<file path="config.mk">
export PLATFORM = ihp-sg13g2
export DESIGN_NAME = serial_subtractor
export DESIGN_NICKNAME = d
export VERILOG_FILES = /design/src/rtl/serial_subtractor.sv
export SDC_FILE = /design/constraint.sdc
export NUM_CORES = 1
export LEC_CHECK = 0
export ABC_AREA = 1
export BUFFER_PORTS_ARGS = -buffer_cell sg13g2_buf_2
export CORE_UTILIZATION = 27
export CTS_CLUSTER_SIZE = 6
export DETAILED_ROUTE_END_ITERATION = 7
export PLACE_DENSITY = 0.52
export SYNTH_ARGS = -nofsm -noshare
export SYNTH_HDL_FRONTEND = slang
export SYNTH_SLANG_ARGS = --single-unit
</file>
<file path="constraint.sdc">
create_clock -name clk -period 1.5 [get_ports clk]
set_input_delay 0.225 -clock clk [delete_from_list [all_inputs] [get_ports clk]]
set_output_delay 0.225 -clock clk [all_outputs]
set_load 0.01 [all_outputs]
</file>
<file path="src/rtl/serial_subtractor.sv">
// Bit-serial subtractor: one bit per clock, LSB first, with registered result/borrow.
// Optional modular correction (add Q when a < b) enabled by defining SERIAL_SUB_MOD_CORRECT_EN.
module serial_subtractor #(
    parameter int WIDTH = 16,
    parameter int Q     = 12289
) (
    input  logic             clk,
    input  logic             rst,
    input  logic             start,
    input  logic [WIDTH-1:0] a,
    input  logic [WIDTH-1:0] b,
    output logic             busy,
    output logic             done,
    output logic [WIDTH-1:0] diff,
    output logic             borrow
);

    localparam int CW = (WIDTH > 2) ? $clog2(WIDTH) : 1;
    localparam logic [CW-1:0] LAST_BIT = CW'(WIDTH - 1);

    if (WIDTH < 2 || WIDTH > 32) begin : g_bad_width
        $error("serial_subtractor: WIDTH must be in 2..32");
    end
    if (longint'(Q) >= (longint'(1) << WIDTH)) begin : g_bad_q
        $error("serial_subtractor: Q must be below 2**WIDTH");
    end

`ifdef SERIAL_SUB_MOD_CORRECT_EN
    typedef enum logic [1:0] {IDLE, SUB, CORR, DONE} state_t;
    localparam logic [WIDTH-1:0] Q_VAL = WIDTH'(Q);
`else
    typedef enum logic [1:0] {IDLE, SUB, DONE} state_t;
`endif

    state_t           state;
    logic [CW-1:0]    cnt;
    logic [WIDTH-1:0] a_sh;
    logic [WIDTH-1:0] b_sh;
    logic [WIDTH-1:0] r_sh;
    logic             br;
    logic             d_bit;
    logic             br_next;
    logic             last_bit;

    assign d_bit    = a_sh[0] ^ b_sh[0] ^ br;
    assign br_next  = (~a_sh[0] & b_sh[0]) | (~(a_sh[0] ^ b_sh[0]) & br);
    assign last_bit = (cnt == LAST_BIT);

`ifdef SERIAL_SUB_MOD_CORRECT_EN
    // During CORR, a_sh is reused to stream Q into the serial adder.
    logic cy;
    logic s_bit;
    logic cy_next;

    assign s_bit   = r_sh[0] ^ a_sh[0] ^ cy;
    assign cy_next = (r_sh[0] & a_sh[0]) | (cy & (r_sh[0] ^ a_sh[0]));
`endif

    always_ff @(posedge clk) begin
        if (rst) begin
            state  <= IDLE;
            cnt    <= '0;
            a_sh   <= '0;
            b_sh   <= '0;
            r_sh   <= '0;
            br     <= 1'b0;
            busy   <= 1'b0;
            done   <= 1'b0;
            diff   <= '0;
            borrow <= 1'b0;
`ifdef SERIAL_SUB_MOD_CORRECT_EN
            cy     <= 1'b0;
`endif
        end else begin
            done <= 1'b0;
            case (state)
                IDLE: begin
                    if (start) begin
                        a_sh  <= a;
                        b_sh  <= b;
                        br    <= 1'b0;
                        cnt   <= '0;
                        busy  <= 1'b1;
                        state <= SUB;
                    end
                end
                SUB: begin
                    a_sh <= a_sh >> 1;
                    b_sh <= b_sh >> 1;
                    r_sh <= {d_bit, r_sh[WIDTH-1:1]};
                    br   <= br_next;
                    if (last_bit) begin
                        cnt <= '0;
`ifdef SERIAL_SUB_MOD_CORRECT_EN
                        if (br_next) begin
                            a_sh  <= Q_VAL;
                            cy    <= 1'b0;
                            state <= CORR;
                        end else begin
                            state <= DONE;
                        end
`else
                        state <= DONE;
`endif
                    end else begin
                        cnt <= cnt + 1'b1;
                    end
                end
`ifdef SERIAL_SUB_MOD_CORRECT_EN
                CORR: begin
                    a_sh <= a_sh >> 1;
                    r_sh <= {s_bit, r_sh[WIDTH-1:1]};
                    cy   <= cy_next;
                    if (last_bit) begin
                        cnt   <= '0;
                        state <= DONE;
                    end else begin
                        cnt <= cnt + 1'b1;
                    end
                end
`endif
                DONE: begin
                    diff   <= r_sh;
                    borrow <= br;
                    done   <= 1'b1;
                    busy   <= 1'b0;
                    state  <= IDLE;
                end
                default: state <= IDLE;
            endcase
        end
    end

endmodule
</file>
<file path="ihp-sg13g2_excerpts/config.mk">
# Some lines of ihp-sg13g2/config.mk
# The design's config.mk overrides what is set with ?=.
export DONT_USE_CELLS += \
sg13g2_lgcp_1 \
sg13g2_sighold \
sg13g2_slgcp_1 \
sg13g2_dfrbp_2
export MIN_ROUTING_LAYER    ?= Metal2
export MAX_ROUTING_LAYER    ?= Metal5
</file>
<file path="ihp-sg13g2_excerpts/tech.lef">
# Some lines of ihp-sg13g2/lef/sg13g2_tech.lef
LAYER Metal1
  TYPE ROUTING ;
  DIRECTION HORIZONTAL ;
  PITCH 0.42 ;
  WIDTH 0.16 ;
END Metal1
LAYER Metal2
  TYPE ROUTING ;
  DIRECTION VERTICAL ;
  PITCH 0.48 ;
  WIDTH 0.20 ;
END Metal2
LAYER Metal3
  TYPE ROUTING ;
  DIRECTION HORIZONTAL ;
  PITCH 0.42 ;
  WIDTH 0.20 ;
END Metal3
LAYER Metal4
  TYPE ROUTING ;
  DIRECTION VERTICAL ;
  PITCH 0.48 ;
  WIDTH 0.20 ;
END Metal4
LAYER Metal5
  TYPE ROUTING ;
  DIRECTION HORIZONTAL ;
  PITCH 0.42 ;
  WIDTH 0.20 ;
END Metal5
# Some lines of ihp-sg13g2/lef/sg13g2_stdcell.lef
SITE CoreSite
  CLASS CORE ;
  SIZE 0.48 BY 3.78 ;
END CoreSite
</file>
<file path="ihp-sg13g2_excerpts/setRC.tcl">
# Some lines of ihp-sg13g2/setRC.tcl
# kohm/um and pF/um, for estimates until the routed wires are extracted.
set_layer_rc -layer Metal2 -resistance 2.53519E-03 -capacitance 1.69121E-04
set_layer_rc -layer Metal3 -resistance 1.54329E-03 -capacitance 1.82832E-04
set_layer_rc -layer Metal4 -resistance 6.31424E-04 -capacitance 1.66454E-04
set_layer_rc -layer Metal5 -resistance 6.84051E-04 -capacitance 8.57431E-05
set_wire_rc -signal -resistance 2.07259E-03 -capacitance 1.73072E-04
set_wire_rc -clock -resistance 2.48603E-03 -capacitance 1.44812E-04
</file>
<file path="ihp-sg13g2_excerpts/cells.lib">
/* Parts of the Liberty data used for synthesis and timing (excerpt, values as in the source). It
   holds, for a selection of cell families, the type with the most instances after synthesis of the
   first run. It also covers part of the worst setup path after layout of the first run. Some of
   that path's arcs have their delay table, in full. Further tables are examples, with their first
   few index points only. Everything else is left out. */
/* ihp-sg13g2/lib/sg13g2_stdcell_typ_1p20V_25C.lib */
library (sg13g2_stdcell_typ_1p20V_25C) {
  delay_model : table_lookup;
  capacitive_load_unit (1,pf);
  leakage_power_unit : "1pW";
  time_unit : "1ns";
  voltage_unit : "1V";
  input_threshold_pct_fall : 50;
  input_threshold_pct_rise : 50;
  nom_temperature : 25;
  nom_voltage : 1.2;
  output_threshold_pct_fall : 50;
  output_threshold_pct_rise : 50;
  slew_lower_threshold_pct_fall : 20;
  slew_lower_threshold_pct_rise : 20;
  slew_upper_threshold_pct_fall : 80;
  slew_upper_threshold_pct_rise : 80;
  operating_conditions (sg13g2_stdcell_typ_1p20V_25C) {
    process : 1;
    temperature : 25;
    voltage : 1.2;
  }
  power_lut_template (POWER_7x7ds1) {
    variable_1 : input_transition_time;
    variable_2 : total_output_net_capacitance;
  }
  lu_table_template (TIMING_DELAY_7x7ds1) {
    variable_1 : input_net_transition;
    variable_2 : total_output_net_capacitance;
  }
  power_lut_template (passive_POWER_7x1ds1) {
    variable_1 : input_transition_time;
  }
  cell (sg13g2_a21oi_1) {
    area : 9.072;
    cell_leakage_power : 114.477;
    pin (Y) {
      direction : "output";
      function : "!((A1*A2)+B1)";
      max_capacitance : 0.3;
    }
    pin (A1) {
      direction : "input";
      capacitance : 0.00301392;
    }
    pin (A2) {
      direction : "input";
      capacitance : 0.00304949;
    }
    pin (B1) {
      direction : "input";
      capacitance : 0.00287829;
    }
  }
  cell (sg13g2_buf_1) {
    area : 7.2576;
    pin (X) {
      direction : "output";
      function : "A";
      max_capacitance : 0.3;
      timing () {
        related_pin : "A";
        timing_sense : positive_unate;
        timing_type : combinational;
        cell_rise (TIMING_DELAY_7x7ds1) {
          index_1 ("0.0186, 0.0966, 0.174, 0.3294, 0.6408, 1.263, 2.5074");
          index_2 ("0.001, 0.0234, 0.039, 0.0648, 0.108, 0.18, 0.3");
          values ( \
            "0.0497009, 0.115315, 0.158891, 0.230819, 0.350969, 0.551218, 0.884669", \
            "0.0829743, 0.149228, 0.192875, 0.26469, 0.385024, 0.585176, 0.91895", \
            "0.103788, 0.170779, 0.214343, 0.286279, 0.406452, 0.606907, 0.940268", \
            "0.132908, 0.202704, 0.246186, 0.317797, 0.437829, 0.63809, 0.971759", \
            "0.172056, 0.249008, 0.292117, 0.363637, 0.483223, 0.683356, 1.01661", \
            "0.224761, 0.315172, 0.358203, 0.429152, 0.5489, 0.747993, 1.08054", \
            "0.295565, 0.406667, 0.45348, 0.525325, 0.64542, 0.845755, 1.1786" \
          );
        }
      }
    }
    pin (A) {
      direction : "input";
      capacitance : 0.00226339;
    }
  }
  cell (sg13g2_dfrbpq_1) {
    area : 48.9888;
    cell_leakage_power : 510.516;
    pin (Q) {
      direction : "output";
      function : "IQ";
      max_capacitance : 0.3;
    }
    pin (CLK) {
      direction : "input";
      capacitance : 0.00276968;
      internal_power () {
        rise_power (passive_POWER_7x1ds1) {
          index_1 ("0.0186, 0.0966, 0.174");
          values ( \
            "0.0110468, 0.0106605, 0.0106869" \
          );
        }
      }
    }
    pin (D) {
      direction : "input";
      capacitance : 0.00141962;
    }
    pin (RESET_B) {
      direction : "input";
      capacitance : 0.00508666;
    }
    ff (IQ,IQN) {
      clear : "RESET_B'";
      clocked_on : "CLK";
      next_state : "D";
    }
  }
  cell (sg13g2_inv_1) {
    area : 5.4432;
    cell_leakage_power : 63.0032;
    pin (Y) {
      direction : "output";
      function : "!(A)";
      max_capacitance : 0.3;
    }
    pin (A) {
      direction : "input";
      capacitance : 0.00286745;
    }
  }
  cell (sg13g2_nor2_2) {
    area : 10.8864;
    pin (Y) {
      direction : "output";
      function : "!(A+B)";
      max_capacitance : 0.3;
      timing () {
        related_pin : "B";
        timing_sense : negative_unate;
        timing_type : combinational;
        cell_rise (TIMING_DELAY_7x7ds1) {
          index_1 ("0.0186, 0.0966, 0.174, 0.3294, 0.6408, 1.263, 2.5074");
          index_2 ("0.001, 0.0234, 0.039, 0.0648, 0.108, 0.18, 0.3");
          values ( \
            "0.0310609, 0.0993172, 0.144975, 0.219761, 0.344584, 0.552478, 0.899323", \
            "0.0515849, 0.133242, 0.179925, 0.255235, 0.380412, 0.588677, 0.935714", \
            "0.062146, 0.161613, 0.212425, 0.289809, 0.415365, 0.623506, 0.970105", \
            "0.0767924, 0.204997, 0.266687, 0.354271, 0.486423, 0.696637, 1.04305", \
            "0.0960221, 0.26652, 0.346924, 0.456857, 0.612191, 0.839146, 1.19266", \
            "0.121341, 0.34647, 0.454533, 0.599503, 0.797765, 1.07213, 1.46405", \
            "0.153764, 0.45101, 0.594452, 0.790402, 1.05603, 1.41106, 1.90204" \
          );
        }
      }
    }
    pin (A) {
      direction : "input";
      capacitance : 0.00580332;
    }
    pin (B) {
      direction : "input";
      capacitance : 0.00560432;
    }
  }
  cell (sg13g2_nor2b_1) {
    area : 9.072;
    cell_leakage_power : 130.258;
    pin (Y) {
      direction : "output";
      function : "!(A+!B_N)";
      max_capacitance : 0.3;
    }
    pin (A) {
      direction : "input";
      capacitance : 0.00292348;
    }
    pin (B_N) {
      direction : "input";
      capacitance : 0.00226593;
    }
  }
  cell (sg13g2_o21ai_1) {
    area : 9.072;
    cell_leakage_power : 126.64;
    pin (Y) {
      direction : "output";
      function : "!((A1+A2)*B1)";
      max_capacitance : 0.3;
      timing () {
        related_pin : "A2";
        timing_sense : negative_unate;
        timing_type : combinational;
        cell_fall (TIMING_DELAY_7x7ds1) {
          index_1 ("0.0186, 0.0966, 0.174, 0.3294, 0.6408, 1.263, 2.5074");
          index_2 ("0.001, 0.0234, 0.039, 0.0648, 0.108, 0.18, 0.3");
          values ( \
            "0.0393224, 0.133673, 0.19786, 0.304057, 0.481726, 0.777599, 1.27088", \
            "0.0625656, 0.168741, 0.233757, 0.340186, 0.518086, 0.81456, 1.30742", \
            "0.0752713, 0.197652, 0.26575, 0.373535, 0.551716, 0.848064, 1.34173", \
            "0.0903018, 0.244209, 0.320506, 0.435625, 0.617644, 0.914489, 1.40805", \
            "0.105905, 0.314431, 0.408094, 0.540585, 0.739224, 1.04678, 1.54334", \
            "0.119384, 0.412472, 0.536391, 0.703169, 0.938571, 1.28172, 1.80436", \
            "0.127418, 0.532428, 0.707497, 0.935265, 1.23622, 1.65535, 2.25106" \
          );
        }
      }
      internal_power () {
        related_pin : "B1";
        rise_power (POWER_7x7ds1) {
          index_1 ("0.0186, 0.0966");
          index_2 ("0.001, 0.0234, 0.039");
          values ( \
            "0.00172614, 0.00224959, 0.00224182", \
            "0.00156982, 0.00200902, 0.00204874" \
          );
        }
      }
    }
    pin (A1) {
      direction : "input";
      capacitance : 0.00337155;
    }
    pin (A2) {
      direction : "input";
      capacitance : 0.0033406;
    }
    pin (B1) {
      direction : "input";
      capacitance : 0.00320963;
    }
  }
}
</file>
# After elaboration in Yosys (flattened, before gate mapping)

Index checks and enable logic that the tools add are counted.

Add/subtract/negate cells: 1
Equality and inequality tests: 5
Multiplexer cells: 15
Bitwise gates (word level): 7
Reductions and logical operators: 6

Operators by type and width:

| cell                                          | number |
|---|---|
| one-hot mux 16 bit (2 select lines)           | 2 |
| two-way mux 16 bit                            | 2 |
| two-way mux 4 bit                             | 2 |
| one-hot mux 4 bit (2 select lines)            | 1 |
| AND reduction 2 bit                           | 3 |
| adder 4 x 1 -> 4 bit, second input constant   | 1 |
| == test 4 bit, second input constant          | 1 |
| two-way mux 2 bit                             | 2 |
| inequality test 2 bit, second input constant  | 2 |
| one-hot mux 1 bit (2 select lines)            | 2 |
| one-hot mux 2 bit (2 select lines)            | 1 |
| nonzero test 2 bit                            | 2 |
| two-way mux 1 bit                             | 3 |
| bitwise AND 1 bit                             | 2 |
| == test 2 x 1 -> 1 bit, second input constant | 1 |
| == test 2 bit, second input constant          | 1 |
| zero test 2 bit                               | 1 |
| inverter 1 bit                                | 2 |
| bitwise XOR 1 bit                             | 2 |
| OR 1 bit                                      | 1 |

Bits in registers: 74
Input bits: 35
Word-level logic and storage cells: 44

# Depth between registers and ports, before layout

Gate-level depths: netlist of the first run.

Depth in word-level cells: 5
Gate-level depth with buffers: 9

# Worst setup path after synthesis of the first run

OpenSTA, ideal clock, no wires.

Path kind: reg-to-reg
Start: register state[0]
End: register r_sh[11]
Arrival: 0.658 ns
Data required time: 1.378 ns
Setup slack: 0.720 ns
Stages on the path, launching flop included: 7
Period minus slack after synthesis: 0.780 ns
Cells stage by stage: dfrbpq_1 nand2_2 buf_8 buf_16 buf_8 o21ai_1 a21oi_1

Cells in the longest elaborated chain, start to end: 1

RTL lines:

| what                   | line | source |
|---|---|---|
| start, declared        | 35   | `state_t state;` |
| start signal, assigned | 61   | `state <= IDLE;` |
| start signal, assigned | 84   | `state <= SUB;` |
| start signal, assigned | 103  | `state <= DONE;` |
| == test 2 x 1 -> 1 bit | 76   | `case (state)` |
| end signal, assigned   | 90   | `r_sh <= {d_bit, r_sh[WIDTH-1:1]};` |
| end, declared          | 39   | `logic [WIDTH-1:0] r_sh;` |

No other way between the ends.
A chain may end at the register's enable or synchronous reset.

# Final worst setup path of the first run

Start: register state[0]
End: register a_sh[10]

Cells in the longest elaborated chain, start to end: 3
Elaborated cells on any way between the ends: 6

RTL lines:

| what                                                                  | line | source |
|---|---|---|
| == test 2 x 1 -> 1 bit or zero test 2 bit (tied branches)             | 76   |  |
| nonzero test 2 bit (no line) or inequality test 2 bit (tied branches) | -    |  |
| AND reduction 2 bit (no line)                                         | -    |  |
| end signal, assigned                                                  | 88   | `a_sh <= a_sh >> 1;` |
| end, declared                                                         | 37   | `logic [WIDTH-1:0] a_sh;` |

Parallel ways exist; a longest one is shown, timed or not.

# The excerpt's cells in the synthesized netlist of the first run

Instances and area:

| cell type        | number | area of all instances (um^2) |
|---|---|---|
| dfrbpq_1         | 74     | 3625.2 |
| o21ai_1          | 63     | 571.5 |
| a21oi_1          | 60     | 544.3 |
| nor2b_1          | 33     | 299.4 |
| inv_1            | 28     | 152.4 |
| nor2_2           | 2      | 21.8 |
| other types (17) | 112    | 1440.6 |
| total            | 372    | 6655.2 |

# Worst setup path after layout of the first run, arc by arc

Loads are pin plus wire capacitance. Wire resistance can move a delay away from a plain table lookup.

Path kind: reg-to-reg
Clock arrival at the launching flip-flop: 0.2938 ns

Arc by arc:

| cell type | timing arc | transitions | wire delay to the input (ns) | input slew (ns) | fanout | load (pF) | cell delay (ns) | arrival at the output (ns) |
|---|---|---|---|---|---|---|---|---|
| dfrbpq_1  | CLK->Q     | rise->rise  | 0.0000                       | 0.0272          | 4      | 0.0263    | 0.2338          | 0.5276 |
| nor2_1    | A->Y       | rise->fall  | 0.0002                       | 0.1126          | 1      | 0.0059    | 0.0711          | 0.5989 |
| nor2_2    | B->Y       | fall->rise  | 0.0000                       | 0.0453          | 6      | 0.0323    | 0.1367          | 0.7357 |
| buf_1     | A->X       | rise->rise  | 0.0007                       | 0.1478          | 8      | 0.0332    | 0.1906          | 0.9270 |
| buf_1     | A->X       | rise->rise  | 0.0006                       | 0.1413          | 8      | 0.0364    | 0.1979          | 1.1254 |
| o21ai_1   | A2->Y      | rise->fall  | 0.0004                       | 0.1543          | 1      | 0.0050    | 0.0930          | 1.2188 |
| a21oi_1   | B1->Y      | fall->rise  | 0.0000                       | 0.0645          | 1      | 0.0021    | 0.0669          | 1.2857 |

Arrival: 1.2857 ns
Data required time: 1.6676 ns
Setup slack: 0.3819 ns

==> results.cfg, run 1 <==
[route]
drt_iter0_markers = 92
via_per_inst = 4.99
ant_nets = 0
routed_wl_um = 10800
drc = 0
vias = 2659
first_pass_iters = 4
wl_per_cell_um = 20.2

[clock_network]
clk-insertion-delay-late_ps = 290
ctsResizeCount = 0
cts_made_buffers = 17
cts_setup_buffers = 0
ctsHoldBuffers = 0
cts_buffer_depth = 2
cts_tree = done
htree_levels = 4
clkSinkCount = 74
path_clk_slew_ps = 30
cts_root_buffer = buf_8

[yosys]
synthTopCellsByArea = dfrbpq_1, o21ai_1, a21oi_1
synth_most_common_cell = dfrbpq_1
synth_cells = 372
yosysTopAreaCellShare_pct = 54.5
synth_area_sq_um = 6660
synth_seq_area_share_pct = 54.5
ys_ff_latch = 74
yosys_most_used_dff = dfrbpq_1
synth_top_area_cell = dfrbpq_1
ys.warnings.count = 1
yosys-top-cells-count = dfrbpq_1, o21ai_1, a21oi_1, nor2b_1, inv_1
synth_cell_type_count = 23
avgSynthCellArea_sq_um = 17.9

[critical_path]
rrSetupSlack_ps = 380
critPathCaptureType = register
path_delay_family = buffers and inverters
crit_path_frequent_cell = buf_1
cp_slowest_stage_delay_ps = 230
critPathMaxFanout = 8
crit_required_ps = 1670
cp_slowest_cell = dfrbpq_1
reg2reg_to = a_sh[10]
endpoint = a_sh[10]
startpoint_type = register
crit_start = state[0]
crit_type = reg -> reg
crit_buf_inv = 2
reg2reg_depth = 6
crit_arrival_ps = 1290
cp.depth = 6
path_cells = nor2_1, nor2_2, buf_1, buf_1, o21ai_1, a21oi_1
r2r-start = state[0]

[timing]
relSlewSlack_pct = 92.1
fin_crit_ps = 1120
holdWs_ps = 126
drv_fanout = 1
slew_violations = 0
worst_slew_pin_slew_ps = 199
setup_slack_ps = 382
fmax_ghz = 0.894
final-setup-viol-count = 0
skew_ps = 5.93
finalHoldViolCount = 0
timing.final.crit_share_pct = 74.5
rsz0062_at_grt = false
setup_tns_ps = 0

[cells_and_area]
area_growth_pct = 22.9
finalInstanceArea_sq_um = 8180
diodes = 0
num-fill-cells = 1618
layout-drive-gt1-share_pct = 21.6
layout.nets = 564

[floorplan]
dieHeight_um = 192
die_width_um = 192
start_util_pct = 27.4
die_area_sq_um = 36900
coreArea_sq_um = 24300
boundaryPins = 54
tap_cells = 0
rows = 41

[placement]
gp_congestion = 0.499
pre_cts_ws_ps = 349
post_dp_cell_area_sq_um = 7400
place_hpwl_um = 8340
port_buffers = 53

[pwr]
p_leak_nw = 1040
powerDensity_nw_per_um2 = 704
vdd_drop_max_uv = 23500

[run]
maxCapViolCount = 0

[outcome]
status = complete, but fails checks
violations = fanout limit

[grt]
antenna_found_initial = 0
grt_usage_pct = 4.24
grt_pass1_wl_um = 17300
grt_max_degree = 17
grt_pass1_vias = 2826
grt.overflow.total = 0

[min_path]
min-delay-path-class = in -> reg
how the worst min path moves through the flow:
stage	from	end	cells after the start
after global routing	a[11]	a_sh[11]	3
final	a[9]	a_sh[9]	3
after CTS	a[9]	a_sh[9]	3
after detailed placement	busy	busy	2
after global placement	busy	busy	2
after floorplan	r_sh[11]	diff[11]	2
area by class of cell:
cell class / instances / area (sq um) / area share (%)
Tie cell: 74 / 537 / 6.57
Sequential cell: 74 / 3630 / 44.3
Multi-Input combinational cell: 238 / 2250 / 27.5
Clock buffer: 17 / 749 / 9.16
Inverter: 33 / 207 / 2.53
Timing Repair Buffer: 91 / 782 / 9.56
Clock inverter: 6 / 32.7 / 0.399
routing by layer:
| layer | routed length, um | GRT usage (%) | up-vias |
|---|---|---|---|
| Metal5 | 0 | 0 | - |
| Metal4 | 118 | 0 | 0 |
| Metal3 | 4860 | 6.98 | 14 |
| Metal2 | 5810 | 10.3 | 1113 |
| Metal1 | - | - | 1532 |
metrics by stage:
| step | total power [mW] | instances | utilization (%) |
|---|---|---|---|
| final | 5.76 | 533 | 33.7 |
| after CTS | 5.81 | 533 | 33.7 |
| after detailed placement | 3.51 | 510 | 30.5 |
| after global routing | 5.98 | 533 | 33.7 |
| after global placement | 3.50 | 510 | 30.5 |
| after floorplan | 3.48 | 445 | - |
worst register-to-register path: cells and delay by family (launching register included):
| family | cells | stage delay (ps) |
|---|---|---|
| AO/OA/AOI/OAI | 2 | 160 |
| buffers and inverters | 2 | 390 |
| flip-flops | 1 | 230 |
| AND/OR/NAND/NOR | 2 | 210 |
sequential cells by signal (all words and copies together) (netlist names):
name	cells
r_sh	16
done	1
borrow	1
b_sh	16
cnt	4
br	1
diff	16
busy	1
state	2
a_sh	16
logic make-up after synthesis:
kind of cell / count (synthesis) / share of synthesized area [%]
AOI/OAI and AO/OA: 143 / 21.1
xor gates and xnor gates: 2 / 0.436
buffers and inverters: 59 / 11.7
DFF: 74 / 54.5
other: 1 / 0.109
and+or+nand+nor: 93 / 12.2
report_power, final:
group | switching, mW | internal [mW]
registers | 0.0717 | 2.91
logic | 0.293 | 0.213
clock network | 0.663 | 1.61
layout by cell type (no fill, tap or decap):
master / count
a21oi_1: 60
a21oi_2: 20
buf_1: 35
buf_16: 16
buf_2: 54
buf_4: 1
buf_8: 2
dfrbpq_1: 74
inv_1: 34
inv_2: 2
inv_4: 2
inv_8: 1
nand2_1: 25
nand2_2: 14
nand2b_1: 3
nand3_1: 2
nor2_1: 13
nor2_2: 2
nor2b_1: 33
nor3_2: 1
o21ai_1: 63
tiehi: 74
xnor2_1: 1
xor2_1: 1
Note: power is estimated with default switching activity, not from simulation.
==> run 2: changes to the inputs <==
- clock period: 1.5 -> 1.11 ns (I/O delays scaled with it)
==> run 2 against run 1 <==
Effect of this change: largest cell class unchanged; non-clock buffer count up 4; hold slack lost 57 ps; design area is 1.4% higher; clock-buffer cell count unchanged; via count is 2.2% higher; clock power up 36%; the flow still finishes with violations (fanout limit).
==> results.cfg, run 2 (synthesis gave the netlist of run 1 again) <==
[timing]
setup_tns_ps = 0
drv_fanout = 1
final-setup-viol-count = 0
slew_violations = 0
finalHoldViolCount = 0
relSlewSlack_pct = 93.3
timing.final.crit_share_pct = 90.1
rsz0062_at_grt = false
fmax_ghz = 1.00
fin_crit_ps = 1000
worst_slew_pin_slew_ps = 169
skew_ps = 3.93

[cells_and_area]
final_common_cell = tiehi
layout_common_cells = tiehi, dfrbpq_1, buf_2
layout.nets = 568
layout-drive-gt1-share_pct = 25.1
area_growth_pct = 24.6
num-fill-cells = 1606
diodes = 0

[floorplan]
rows = 41
dieHeight_um = 192
boundaryPins = 54
die_area_sq_um = 36900
coreArea_sq_um = 24300
die_width_um = 192
tap_cells = 0
start_util_pct = 27.4

[run]
maxCapViolCount = 0

[grt]
grt_usage_pct = 4.22
grt_max_degree = 17
grt.overflow.total = 0
grt_pass1_vias = 2880
grt_pass1_wl_um = 17300
antenna_found_initial = 0

[critical_path]
crit_required_ps = 1270
crit_buf_inv = 3
crit_start = state[0]
critPathMaxFanout = 8
path_delay_family = buffers and inverters
critPathCaptureType = register
crit_type = reg -> reg
crit_path_frequent_cell = buf_1
cp_slowest_stage_delay_ps = 210
path_cells = nor2_1, nor2_2, buf_1, buf_4, buf_1, o21ai_1, a21oi_1
crit_arrival_ps = 1160
cp_slowest_cell = dfrbpq_2
r2r-start = state[0]
startpoint_type = register

[clock_network]
path_clk_slew_ps = 30
cts_root_buffer = buf_8
ctsHoldBuffers = 0
cts_tree = done
clkSinkCount = 74
cts_made_buffers = 17
cts_buffer_depth = 2
htree_levels = 4
clk-insertion-delay-late_ps = 290

[min_path]
hold_start = b[2]
min-delay-path-class = in -> reg

[pwr]
powerDensity_nw_per_um2 = 945
power_mw = 7.84
p_leak_nw = 1040
vdd_drop_max_uv = 37300

[placement]
gp_congestion = 0.502
port_buffers = 53
place_hpwl_um = 8340

[route]
vias = 2717
wl_per_cell_um = 20.3
routed_wl_um = 10900
ant_nets = 0
first_pass_iters = 4
via_per_inst = 5.06
drt_iter0_markers = 120
drc = 0

[outcome]
status = complete, but fails checks
violations = fanout limit
## run 2: cell types whose count changed in the layout (fill, tap and decap cells not counted), sizes merged
cell  before  now
buf      108  112
## run 2: cell type report
class                   instances  area [sq um]  share of cell area [%]
clock buffers                  17           749                    9.04
clock inverters                 6          32.7                   0.394
repair buffers                 95           894                    10.8
inverters                      33           207                    2.49
tie cells                      74           537                    6.48
flip-flops and latches         74          3630                    43.7
multi-input cells             238          2250                    27.1
## run 2: through the flow
step | utilization (%) | cell area [sq um] | hold WS (ps) | std cells | worst slack [ps]
5_1_grt | 34.2 | 8290 | 51.4 | 537 | 40.1
3_5_place_dp | 30.9 | 7490 | 277 | 512 | -21.7
2_1_floorplan | - | 7190 | 268 | 445 | 330
4_1_cts | 34.2 | 8290 | 50.8 | 537 | 26.7
3_3_place_gp | 30.9 | 7490 | 278 | 511 | 129
6_report | 34.2 | 8290 | 69.0 | 537 | 110
## run 2: routing by layer
layer	wire, um	share of wire [%]	global-route usage [%]
Metal5	0	0	0
Metal4	59	0.54	0
Metal3	5040	46	7.13
Metal2	5800	53	10.0
## run 2: where the power goes
group / internal (mW) / switching, mW
Clock: 2.17 / 0.909
Combinational: 0.330 / 0.402
Sequential: 3.93 / 0.0952
Total: 6.43 / 1.41
## run 2: worst paths after layout
check	end	slack (ps)	cells past startpoint
worst max-delay path	a_sh[6]	110	7
worst min-delay path	b_sh[2]	70	3
worst max register to register	a_sh[6]	110	7
worst min register to register	diff[11]	280	2
## run 2: worst min-delay path: cells and delay by family
kind / cells / cell delay, ps
AO/OA/AOI/OAI: 2 / 100
buffers and inverters: 1 / 60
## run 2: timing repair
item                                    CTS  global route
gates cloned                              0             0
setup buffers                             2             0
endpoints found under the hold margin     0             0
pin swaps                                 1             0
endpoints found under the setup margin    3             7
resized for setup                         0             2
==> run 3: changes to the inputs <==
- CAP_MARGIN: default -> 40
- RECOVER_POWER: default -> 50
==> run 3 against run 2 <==
Effect of this change: routed wire length down 0.78%; setup slack better by 23 ps; combinational power down 1%; highest routed layer is now Metal5; largest power group unchanged; the flow still finishes with violations (fanout limit); first-iteration DRC count up 4.2%.
==> results.cfg, run 3 (synthesis gave the netlist of run 1 again) <==
[outcome]
status = complete, but fails checks
violations = fanout limit

[cells_and_area]
area_growth_pct = 23.6
layout.nets = 568
num-fill-cells = 1616
layout-drive-gt1-share_pct = 19.7
finalInstanceArea_sq_um = 8220
post-route-util_pct = 33.9
multi_input_area_sq_um = 2220
final_common_cell = tiehi
diodes = 0
layout_common_cells = tiehi, dfrbpq_1, o21ai_1
register_area_sq_um = 3630

[timing]
drv_fanout = 1
holdWs_ps = 69.6
worst_slew_pin_slew_ps = 254
final-setup-viol-count = 0
relSlewSlack_pct = 89.9
finalHoldViolCount = 0
rsz0062_at_grt = false
fmax_ghz = 1.02
slew_violations = 0
setup_slack_ps = 133
skew_ps = 5.28
fin_crit_ps = 977
timing.final.crit_share_pct = 88.0

[floorplan]
boundaryPins = 54
dieHeight_um = 192
die_width_um = 192
die_area_sq_um = 36900
coreArea_sq_um = 24300
tap_cells = 0
rows = 41
start_util_pct = 27.4

[placement]
post_dp_cell_area_sq_um = 7490
gp_congestion = 0.502
port_buffers = 53
pre_cts_ws_ps = -21.7
place_hpwl_um = 8340

[grt]
grt_usage_pct = 4.22
grt_pass1_vias = 2880
grt_max_degree = 17
grtUsagemetal4_pct = 0
grtUsagemetal2_pct = 10.0
grt_pass1_wl_um = 17300
antenna_found_initial = 0
use_metal3_pct = 7.13
top_usage_layer = Metal2
grt.overflow.total = 0

[route]
drt_iter0_markers = 125
vias = 2713
wl_metal4_um = 57
wl_per_cell_um = 20.1
wl_metal3_um = 4990
via_per_inst = 5.05
first_pass_iters = 4
routed_wl_um = 10800
ant_nets = 0
drc = 0
wl_metal2_um = 5730

[pwr]
p_int_mw = 6.43
netSwitchingPower_mw = 1.40
clockPowerShare_pct = 39.3
swShare_pct = 17.8
power_mw = 7.83
vdd_drop_max_uv = 35100
power.share.combinational_pct = 9.2
powerDensity_nw_per_um2 = 952
p_leak_nw = 1040
p_seq_share_pct = 51.4

[critical_path]
crit_arrival_ps = 1140
crit_required_ps = 1270
path_delay_family = buffers and inverters
cp_slowest_stage_delay_ps = 200
crit_path_frequent_cell = buf_1
path_cells = nor2_1, nor2_2, buf_1, buf_4, buf_1, o21ai_1, a21oi_1
cp_slowest_cell = dfrbpq_2
startpoint_type = register
critPathMaxFanout = 8
crit_buf_inv = 3
crit_type = reg -> reg
critPathCaptureType = register

[run]
maxCapViolCount = 0

[clock_network]
cts_made_buffers = 17
htree_levels = 4
cts_buffer_depth = 2
clk-insertion-delay-late_ps = 290
clkSinkCount = 74
ctsHoldBuffers = 0
cts_tree = done
cts_root_buffer = buf_8
path_clk_slew_ps = 30

[min_path]
min-delay-path-class = in -> reg
## run 3: path summary, 6_finish.rpt
kind	from	endpoint	slack, ps	cells after the start
max	state[0]	a_sh[6]	130	7
min	b[2]	b_sh[2]	70	3
max reg2reg	state[0]	a_sh[6]	130	7
min reg2reg	r_sh[11]	diff[11]	280	2
## run 3: what timing repair did
action / CTS / global route
resized for setup: 0 / 2
endpoints found under the setup margin: 3 / 7
setup buffers: 2 / 0
pin swaps: 1 / 0
## run 3: worst reg2reg max path, delay by kind of cell, from the launching register on
kind,cells,stage delay [ps]
AOI/OAI and AO/OA,2,150
buffers and inverters,3,360
DFF,1,200
and+or+nand+nor,2,140
## run 3: final cells by class
class | instances | share of cell area, %
sequential | 74 | 44.1
clock buffer | 17 | 9.11
clock inverter | 6 | 0.397
inverter | 33 | 2.43
tie | 74 | 6.53
timing repair buffer | 95 | 10.5
multi-input combinational | 238 | 27.0
## run 3: stage by stage
stage	setup TNS [ps]	std cells
floorplan	0	445
global placement	0	511
detailed placement	-59.4	512
CTS	0	537
global route	0	537
finish	0	537
## run 3: per-layer routing
metal   share of wire [%]  up-vias
Metal1                  -     1541
Metal2                 53     1146
Metal3                 46       22
Metal4               0.53        4
Metal5               0.38        -
## run 3: power by group through the flow
stage	combinational [mW]	sequential (mW)	clock, mW
3_3_place_gp	0.714	4.06	0
4_1_cts	0.737	4.03	3.15
2_1_floorplan	0.667	4.04	0
3_5_place_dp	0.729	4.06	0
5_1_grt	0.820	4.04	3.26
6_report	0.724	4.03	3.08
